===== config.mk =====
export PLATFORM = ihp-sg13g2
export DESIGN_NAME = mem_port_arbiter_flat
export DESIGN_NICKNAME = d
export VERILOG_FILES = /design/src/rtl/mem_port_arbiter_if.sv /design/src/rtl/mem_port_arbiter.sv /design/src/flat_wrapper.sv
export SDC_FILE = /design/constraint.sdc
export NUM_CORES = 1
export LEC_CHECK = 0
export BUFFER_PORTS_ARGS = -buffer_cell sg13g2_buf_4
export CORE_ASPECT_RATIO = 2
export CORE_MARGIN = 22
export CORE_UTILIZATION = 49
export CTS_CLUSTER_DIAMETER = 50
export DETAILED_ROUTE_END_ITERATION = 8
export PLACE_DENSITY = 0.83
export SKIP_LAST_GASP = 1
export SLEW_MARGIN = 20
export SYNTH_ARGS = -nofsm -noshare
export SYNTH_HDL_FRONTEND = slang
export SYNTH_SLANG_ARGS = --single-unit

===== constraint.sdc =====
create_clock -name clk -period 1.7 [get_ports clk]
set_clock_uncertainty 0.15 [all_clocks]
set_input_delay 0.17 -clock clk [delete_from_list [all_inputs] [get_ports clk]]
set_output_delay 0.17 -clock clk [all_outputs]
set_load 0.1 [all_outputs]

===== src/rtl/mem_port_arbiter_if.sv =====
// Shared memory port between the arbiter (master) and the memory/bus slave.
interface mem_port_arbiter_if;
    localparam int unsigned DATA_W = 32;
    localparam int unsigned ADDR_W = 32;

    logic              bus_req;
    logic              bus_we;
    logic [ADDR_W-1:0] bus_addr;
    logic [DATA_W-1:0] bus_wdata;
    logic [DATA_W-1:0] bus_rdata;
    logic              bus_ack;

    modport master (
        output bus_req, bus_we, bus_addr, bus_wdata,
        input  bus_rdata, bus_ack
    );

    modport slave (
        input  bus_req, bus_we, bus_addr, bus_wdata,
        output bus_rdata, bus_ack
    );
endinterface


===== src/rtl/mem_port_arbiter.sv =====
// Arbitrates the IF fetch port and MEM load/store port onto one shared memory port; MEM has priority.
// Optional bus-wait timeout with sticky bus_err is enabled by defining ARB_TIMEOUT_EN.
module mem_port_arbiter #(
    parameter int unsigned TIMEOUT_CYCLES = 64
) (
    input  logic                clk,
    input  logic                rst_n,
    input  logic                inst_ren,
    input  logic [31:0]         inst_addr,
    output logic [31:0]         inst_data,
    output logic                inst_rdy,
    input  logic                mem_ren,
    input  logic                mem_wen,
    input  logic [31:0]         mem_addr,
    input  logic [31:0]         mem_dout,
    output logic [31:0]         mem_din,
    output logic                mem_rdy,
    output logic                if_stall,
    output logic                mem_stall,
    output logic                bus_err,
    mem_port_arbiter_if.master  bus
);
    localparam int unsigned DATA_W = 32;
    localparam int unsigned ADDR_W = 32;

    typedef enum logic [1:0] {
        ST_IDLE = 2'd0,
        ST_BUSY = 2'd1,
        ST_RESP = 2'd2
    } state_t;

    state_t            state_q,     state_d;
    logic              owner_mem_q, owner_mem_d;
    logic              bus_req_q,   bus_req_d;
    logic              bus_we_q,    bus_we_d;
    logic [ADDR_W-1:0] bus_addr_q,  bus_addr_d;
    logic [DATA_W-1:0] bus_wdata_q, bus_wdata_d;
    logic [DATA_W-1:0] inst_data_q, inst_data_d;
    logic [DATA_W-1:0] mem_din_q,   mem_din_d;
    logic              inst_rdy_q,  inst_rdy_d;
    logic              mem_rdy_q,   mem_rdy_d;
    logic              done;
    logic [DATA_W-1:0] rdata;

`ifdef ARB_TIMEOUT_EN
    localparam int unsigned CNT_W = $clog2(TIMEOUT_CYCLES + 1);

    logic [CNT_W-1:0]  cnt_q, cnt_d;
    logic              bus_err_q, bus_err_d;
`endif

    // State and registered outputs
    always_ff @(posedge clk or negedge rst_n) begin
        if (!rst_n) begin
            state_q     <= ST_IDLE;
            owner_mem_q <= 1'b0;
            bus_req_q   <= 1'b0;
            bus_we_q    <= 1'b0;
            bus_addr_q  <= '0;
            bus_wdata_q <= '0;
            inst_data_q <= '0;
            mem_din_q   <= '0;
            inst_rdy_q  <= 1'b0;
            mem_rdy_q   <= 1'b0;
        end else begin
            state_q     <= state_d;
            owner_mem_q <= owner_mem_d;
            bus_req_q   <= bus_req_d;
            bus_we_q    <= bus_we_d;
            bus_addr_q  <= bus_addr_d;
            bus_wdata_q <= bus_wdata_d;
            inst_data_q <= inst_data_d;
            mem_din_q   <= mem_din_d;
            inst_rdy_q  <= inst_rdy_d;
            mem_rdy_q   <= mem_rdy_d;
        end
    end

`ifdef ARB_TIMEOUT_EN
    always_ff @(posedge clk or negedge rst_n) begin
        if (!rst_n) begin
            cnt_q     <= '0;
            bus_err_q <= 1'b0;
        end else begin
            cnt_q     <= cnt_d;
            bus_err_q <= bus_err_d;
        end
    end
`endif

    // Next-state and next-output logic
    always_comb begin
        state_d     = state_q;
        owner_mem_d = owner_mem_q;
        bus_req_d   = bus_req_q;
        bus_we_d    = bus_we_q;
        bus_addr_d  = bus_addr_q;
        bus_wdata_d = bus_wdata_q;
        inst_data_d = inst_data_q;
        mem_din_d   = mem_din_q;
        inst_rdy_d  = 1'b0;
        mem_rdy_d   = 1'b0;
        done        = 1'b0;
        rdata       = bus.bus_rdata;
`ifdef ARB_TIMEOUT_EN
        cnt_d       = cnt_q;
        bus_err_d   = bus_err_q;
`endif

        unique case (state_q)
            ST_IDLE: begin
`ifdef ARB_TIMEOUT_EN
                cnt_d = '0;
`endif
                if (mem_ren || mem_wen) begin
                    owner_mem_d = 1'b1;
                    bus_we_d    = mem_wen;
                    bus_addr_d  = mem_addr;
                    bus_wdata_d = mem_dout;
                    bus_req_d   = 1'b1;
                    state_d     = ST_BUSY;
                end else if (inst_ren) begin
                    owner_mem_d = 1'b0;
                    bus_we_d    = 1'b0;
                    bus_addr_d  = inst_addr;
                    bus_wdata_d = '0;
                    bus_req_d   = 1'b1;
                    state_d     = ST_BUSY;
                end
            end

            ST_BUSY: begin
                done = bus.bus_ack;
`ifdef ARB_TIMEOUT_EN
                // An ack in the limit cycle wins over the abort.
                if (!bus.bus_ack) begin
                    if (cnt_q == CNT_W'(TIMEOUT_CYCLES - 1)) begin
                        done      = 1'b1;
                        rdata     = '1;
                        bus_err_d = 1'b1;
                    end else begin
                        cnt_d = cnt_q + CNT_W'(1);
                    end
                end
`endif
                if (done) begin
                    state_d   = ST_RESP;
                    bus_req_d = 1'b0;
                    bus_we_d  = 1'b0;
                    if (owner_mem_q) begin
                        mem_rdy_d = 1'b1;
                        if (!bus_we_q) mem_din_d = rdata;
                    end else begin
                        inst_rdy_d  = 1'b1;
                        inst_data_d = rdata;
                    end
                end
            end

            ST_RESP: begin
                state_d = ST_IDLE;
            end

            default: begin
                state_d   = ST_IDLE;
                bus_req_d = 1'b0;
                bus_we_d  = 1'b0;
            end
        endcase
    end

    assign bus.bus_req   = bus_req_q;
    assign bus.bus_we    = bus_we_q;
    assign bus.bus_addr  = bus_addr_q;
    assign bus.bus_wdata = bus_wdata_q;

    assign inst_data = inst_data_q;
    assign mem_din   = mem_din_q;
    assign inst_rdy  = inst_rdy_q;
    assign mem_rdy   = mem_rdy_q;

    assign if_stall  = inst_ren & ~inst_rdy_q;
    assign mem_stall = (mem_ren | mem_wen) & ~mem_rdy_q;

`ifdef ARB_TIMEOUT_EN
    assign bus_err = bus_err_q;
`else
    // No timeout hardware in this build; the limit parameter only folds into a constant.
    assign bus_err = 1'b0 & (TIMEOUT_CYCLES == 0);
`endif

endmodule


===== src/flat_wrapper.sv =====
// flat-port wrapper written by rule: the top's interface ports become plain ports
module mem_port_arbiter_flat 
#(
    parameter int unsigned TIMEOUT_CYCLES = 64
)
  (clk, rst_n, inst_ren, inst_addr, inst_data, inst_rdy, mem_ren, mem_wen, mem_addr, mem_dout, mem_din, mem_rdy, if_stall, mem_stall, bus_err, bus_bus_req, bus_bus_we, bus_bus_addr, bus_bus_wdata, bus_bus_rdata, bus_bus_ack);
  mem_port_arbiter_if bus_i ();
  input  logic clk;
  input  logic rst_n;
  input  logic inst_ren;
  input  logic [31:0] inst_addr;
  output logic [31:0] inst_data;
  output logic inst_rdy;
  input  logic mem_ren;
  input  logic mem_wen;
  input  logic [31:0] mem_addr;
  input  logic [31:0] mem_dout;
  output logic [31:0] mem_din;
  output logic mem_rdy;
  output logic if_stall;
  output logic mem_stall;
  output logic bus_err;
  output wire logic [$bits(bus_i.bus_req)-1:0] bus_bus_req;
  output wire logic [$bits(bus_i.bus_we)-1:0] bus_bus_we;
  output wire logic [$bits(bus_i.bus_addr)-1:0] bus_bus_addr;
  output wire logic [$bits(bus_i.bus_wdata)-1:0] bus_bus_wdata;
  input wire logic [$bits(bus_i.bus_rdata)-1:0] bus_bus_rdata;
  input wire logic [$bits(bus_i.bus_ack)-1:0] bus_bus_ack;
  assign bus_bus_req = bus_i.bus_req;
  assign bus_bus_we = bus_i.bus_we;
  assign bus_bus_addr = bus_i.bus_addr;
  assign bus_bus_wdata = bus_i.bus_wdata;
  assign bus_i.bus_rdata = bus_bus_rdata;
  assign bus_i.bus_ack = bus_bus_ack;
  mem_port_arbiter #(.TIMEOUT_CYCLES(TIMEOUT_CYCLES)) u_core (.clk(clk), .rst_n(rst_n), .inst_ren(inst_ren), .inst_addr(inst_addr), .inst_data(inst_data), .inst_rdy(inst_rdy), .mem_ren(mem_ren), .mem_wen(mem_wen), .mem_addr(mem_addr), .mem_dout(mem_dout), .mem_din(mem_din), .mem_rdy(mem_rdy), .if_stall(if_stall), .mem_stall(mem_stall), .bus_err(bus_err), .bus(bus_i));
endmodule

Yosys cells after proc, flatten, opt, wreduce, memory -nomap -nowiden
Index checks and enable logic that the tools add are counted.

Add/subtract/negate cells: 0. $mul: 0. Divide/modulo/power cells: 0. $lt $le $gt $ge: 0. Equal/unequal tests: 4. Shift-type cells: 0. Multiplexer cells: 22. Bitwise gates (word level): 8. Reductions and logical operators: 8.

Operator list (number): 32-bit 2-to-1 mux (4); 1-bit 2-to-1 mux (12); 2-bit 2-to-1 mux (3); 1-bit case mux with 3 select lines (2); 3-bit AND reduction (2); 1-bit NOT (5); 2-bit case mux with 2 select lines (1); 2-bit AND reduction (2); 4-bit AND reduction (1); 3-bit by 2-bit != test with 1-bit output (second input constant) (1); 1-bit bitwise AND (2); 2-bit by 1-bit equality test with 1-bit output (second input constant) (1); 2-bit equality test (second input constant) (1); 2-bit logical NOT (1); 2-bit != test (second input constant) (1); 2-bit nonzero test (1); 1-bit logical OR (1); 1-bit bitwise OR (1).

Bits in registers: 135. Latch bits: 0. Memory bits (writable): 0. ROM bits: 0. Bits of input ports: 134. Output and inout bits: 135. Memories kept: 0.

Depth between registers and ports, before layout
Word-level depth: 3. Depth in mapped cells: 6.

Worst setup path after synthesis
Ideal clock, no wire load.

Kind: input to output. From: input mem_wen. To: output mem_stall. Arrival: 1258 ps. Path slack: 122 ps. Stages on the path: 5. Buffers on the path: 3. Cell sequence: or2_1 > buf_1 > buf_2 > buf_1 > nor2b_1.

Longest elaborated chain between the ends: 2.

RTL lines: from (decl) (line flat_wrapper.sv:15) `input logic mem_wen;`; 1-bit bitwise OR (line mem_port_arbiter.sv:183) `assign mem_stall = (mem_ren | mem_wen) & ~mem_rdy_q;`; 1-bit bitwise AND (line mem_port_arbiter.sv:183); to (decl) (line flat_wrapper.sv:21) `output logic mem_stall;`.

Every way passes these cells.

Final worst setup path
From: input mem_wen. To: register u_core.bus_addr_q[11] (netlist: u_core.bus.bus_addr[11]).

Longest elaborated chain between the ends: 3. Elaborated cells on any way between the ends: 4. Those cells by class: mux (1); reduce/logical (3).

RTL lines: 1-bit logical OR (*) (line mem_port_arbiter.sv:115) `if (mem_ren || mem_wen) begin`; 2-bit nonzero test (no source line); 2-bit AND reduction (no source line); to (signal assigned) (line mem_port_arbiter.sv:70) `bus_addr_q <= bus_addr_d;`; to (decl) (line mem_port_arbiter.sv:36) `logic [ADDR_W-1:0] bus_addr_q, bus_addr_d;`.

Mark *: on every way between the ends. The rest lies on a longest branch, timed or not. A chain may end at the register's enable or synchronous reset.

==> insert_results.sql <==
INSERT INTO impl_metrics (metric_group, metric, value, unit) VALUES
('status', 'outcome', 'complete, but fails checks', ''),
('status', 'failing_checks', 'max-fanout violations, negative setup slack', ''),
('grt', 'grt_util_metal4', '0.00638', ''),
('logic_synthesis', 'ys_seq_elements', '135', ''),
('worst_setup_path', 'criticalPathCategory', 'input port to register', ''),
('grt', 'metal2_usage', '0.376', ''),
('clock_network', 'ctsRootBufferMaster', 'sg13g2_buf_8', ''),
('grt', 'grt_start_max_net_pins', '17', ''),
('logic_synthesis', 'yosys.area.top_type_share', '0.645', ''),
('floorplanning', 'core_region_area', '20400', 'um2'),
('clock_network', 'cts.sink_count', '135', ''),
('logic_synthesis', 'synth.area.mux_share', '0.229', ''),
('floorplanning', 'die_w', '146', 'um'),
('route', 'routed_wirelength', '35600', 'um'),
('worst_setup_path', 'worstSetupStartpoint', 'mem_wen', ''),
('worst_setup_path', 'crit_path_end_kind', 'register', ''),
('clock_network', 'cts_buffer_depth', '3', ''),
('cells_and_area', 'insertedDiodeCount', '0', ''),
('sta', 'setup_ws', '-0.00637', 'ns'),
('logic_synthesis', 'fraction_of_the_mapped_netlist_area_in_compound_gates', '0.0342', ''),
('logic_synthesis', 'dominant_combinational_cell_family_by_area_after_synthesis', 'multiplexers', ''),
('cells_and_area', 'nNetsFinal', '1029', ''),
('clock_network', 'htreeDepth', '5', ''),
('route', 'routedWlPerCell', '39.6', 'um'),
('logic_synthesis', 'synth_seq_area_share', '0.645', ''),
('placement', 'placement.setup.worst_slack', '0.309', 'ns'),
('worst_setup_path', 'timing.critical_path.fanout_max', '8', ''),
('logic_synthesis', 'synth_simple_gate_area_frac', '0.0421', ''),
('logic_synthesis', 'syn-cell-area', '10200', 'um2'),
('clock_network', 'cts_inserted_buffers', '49', ''),
('logic_synthesis', 'synth_area_per_cell', '24.9', 'um2'),
('grt', 'groute.layer.metal3.usage', '0.185', ''),
('floorplanning', 'start_util', '0.503', ''),
('flow_run', 'maxCapViolCount', '0', ''),
('floorplanning', 'core.rowCount', '53', ''),
('pwr', 'seqPwrFrac', '0.355', ''),
('placement', 'io_buffer_count', '267', ''),
('route', 'ant_nets', '0', ''),
('logic_synthesis', 'post_synth_xor_area_fraction', '0', ''),
('sta', 'timing.hold.ws', '0.152', 'ns'),
('sta', 'timing.max_slew.rel_slack', '0.894', ''),
('logic_synthesis', 'synth.net_count', '546', ''),
('floorplanning', 'ioPinCount', '269', ''),
('sta', 'setup_viol_count_final', '2', ''),
('worst_setup_path', 'critPathLaunchType', 'input port', ''),
('floorplanning', 'floorplan.die_area', '36300', 'um2'),
('floorplanning', 'nWellTaps', '0', ''),
('worst_setup_path', 'timing.rr.start', 'u_core.state_q[1]$_DFFE_PN0P_', ''),
('logic_synthesis', 'synth_top_area_cell', 'sg13g2_dfrbpq_1', ''),
('cells_and_area', 'areaGrowthSynthToFinish', '76.1', '%'),
('route', 'drt_pass1_iterations', '4', ''),
('cells_and_area', 'share_of_cells_above_drive_strength_1', '0.373', ''),
('min_path', 'hold_path.startpoint', 'u_core.bus.bus_wdata[25]$_DFFE_PN0P_', ''),
('logic_synthesis', 'synthesis.instances', '412', ''),
('sta', 'timing_worst_slew_pin_value', '0.267', 'ns'),
('logic_synthesis', 'synth.distinct_cells', '22', ''),
('logic_synthesis', 'yosys_warnings', '1', ''),
('pwr', 'share_comb_of_total_power', '0.434', ''),
('pwr', 'p_int', '11.4', 'mW'),
('sta', 'min_period_over_period', '1.00', ''),
('grt', 'first_global_vias', '5690', ''),
('placement', 'place_congestion', '0.628', ''),
('clock_network', 'path_clk_slew', '0.03', 'ns'),
('sta', 'rsz0062_at_grt', 'true', ''),
('sta', 'slew_viol_final', '0', ''),
('sta', 'fanout_violations', '1', ''),
('worst_setup_path', 'arrival', '1.79', 'ns'),
('grt', 'gr-max-usage-layer', 'Metal2', ''),
('logic_synthesis', 'synth_area_leaders', 'sg13g2_dfrbpq_1 65%, sg13g2_mux2_1 22%, sg13g2_o21ai_1 3.1%', ''),
('pwr', 'switchingPower', '7.72', 'mW'),
('floorplanning', 'die_h', '249', 'um');
## cells in the mapped netlist (2+ instances only)
library cell / count
sg13g2_dfrbpq_1: 135
sg13g2_buf_2: 8
sg13g2_o21ai_1: 35
sg13g2_inv_1: 35
sg13g2_buf_4: 7
sg13g2_nor2_1: 5
sg13g2_mux2_2: 2
sg13g2_mux2_1: 127
sg13g2_buf_1: 9
sg13g2_buf_8: 3
sg13g2_nor2b_1: 4
sg13g2_nand3_1: 32
## worst paths after layout
path                       cells after the start                                   end  slack, ns
hold / removal                                 2  u_core.bus.bus_wdata[25]$_DFFE_PN0P_       0.15
setup / recovery                               8   u_core.bus.bus_addr[11]$_DFFE_PN0P_     -0.006
hold reg to reg                                2  u_core.bus.bus_wdata[25]$_DFFE_PN0P_       0.15
setup reg to reg                               4        u_core.mem_din[14]$_DFFE_PN0P_       0.18
min in group asynchronous                      3       u_core.inst_data[0]$_DFFE_PN0P_       0.36
max in group asynchronous                      4        u_core.mem_din[19]$_DFFE_PN0P_       0.57
## power by group through the flow
stage          combinational (mW)  clock [mW]  sequential, mW
2_1_floorplan                1.12           0            11.1
3_3_place_gp                 7.85           0            6.65
3_5_place_dp                 7.93           0            6.68
4_1_cts                      8.19        3.96            6.69
5_1_grt                      8.50        4.17            6.85
6_report                     8.28        4.03            6.77
## state kept, by name, summed over array words and instances, names as in the netlist
| name | flops |
|---|---|
| u_core.bus.bus_addr | 32 |
| u_core.bus.bus_wdata | 32 |
| u_core.inst_data | 32 |
| u_core.mem_din | 32 |
| u_core.state_q | 2 |
| u_core.bus.bus_req | 1 |
| u_core.bus.bus_we | 1 |
| u_core.inst_rdy | 1 |
| u_core.mem_rdy | 1 |
| u_core.owner_mem_q | 1 |
## metrics by stage
stage | power, mW | utilization | std cells | instance area (um2)
2_1_floorplan | 12.2 | - | 412 | 10200
3_3_place_gp | 14.5 | 0.701 | 709 | 14300
3_5_place_dp | 14.6 | 0.701 | 709 | 14300
4_1_cts | 18.8 | 0.885 | 900 | 18000
5_1_grt | 19.5 | 0.885 | 900 | 18000
6_report | 19.1 | 0.885 | 900 | 18000
## worst max-delay path, stage by stage
cell	delay, ns
sg13g2_dlygate4sd3_1	0.36
sg13g2_buf_4	0.10
sg13g2_or2_1	0.16
sg13g2_buf_8	0.13
sg13g2_buf_2	0.16
sg13g2_mux2_1	0.19
sg13g2_dlygate4sd3_1	0.39
sg13g2_mux2_1	0.14
## what timing repair did
action                                  CTS  global route
hold buffers                            135             0
setup buffers                             0             0
gates resized for setup                   0             2
endpoints found under the hold margin   136             0
endpoints found under the setup margin    0            13
## final cells by class
cell class | count | area, um2 | area share
clock inverters | 7 | 38.1 | 0.00211
inverters | 35 | 191 | 0.0106
flip-flops and latches | 135 | 6610 | 0.367
clock buffers | 49 | 1500 | 0.0834
repair buffers | 459 | 6560 | 0.364
multi-input cells | 214 | 3130 | 0.173
tie cells | 1 | 7.26 | 0.000402
## per-layer routing
metal / part of all wire / vias to the layer above / wire [um]
Metal1: - / 2509 / -
Metal2: 0.55 / 2740 / 19700
Metal3: 0.41 / 177 / 14700
Metal4: 0.037 / 0 / 1320
Metal5: 0 / - / 0
## cells by family after synthesis
logic type | after synthesis
DFF | 135
other | 1
AOI/OAI and AO/OA | 38
and+or+nand+nor | 47
buffers and inverters | 62
muxes | 129
Note: power is estimated with default switching activity, not from simulation.
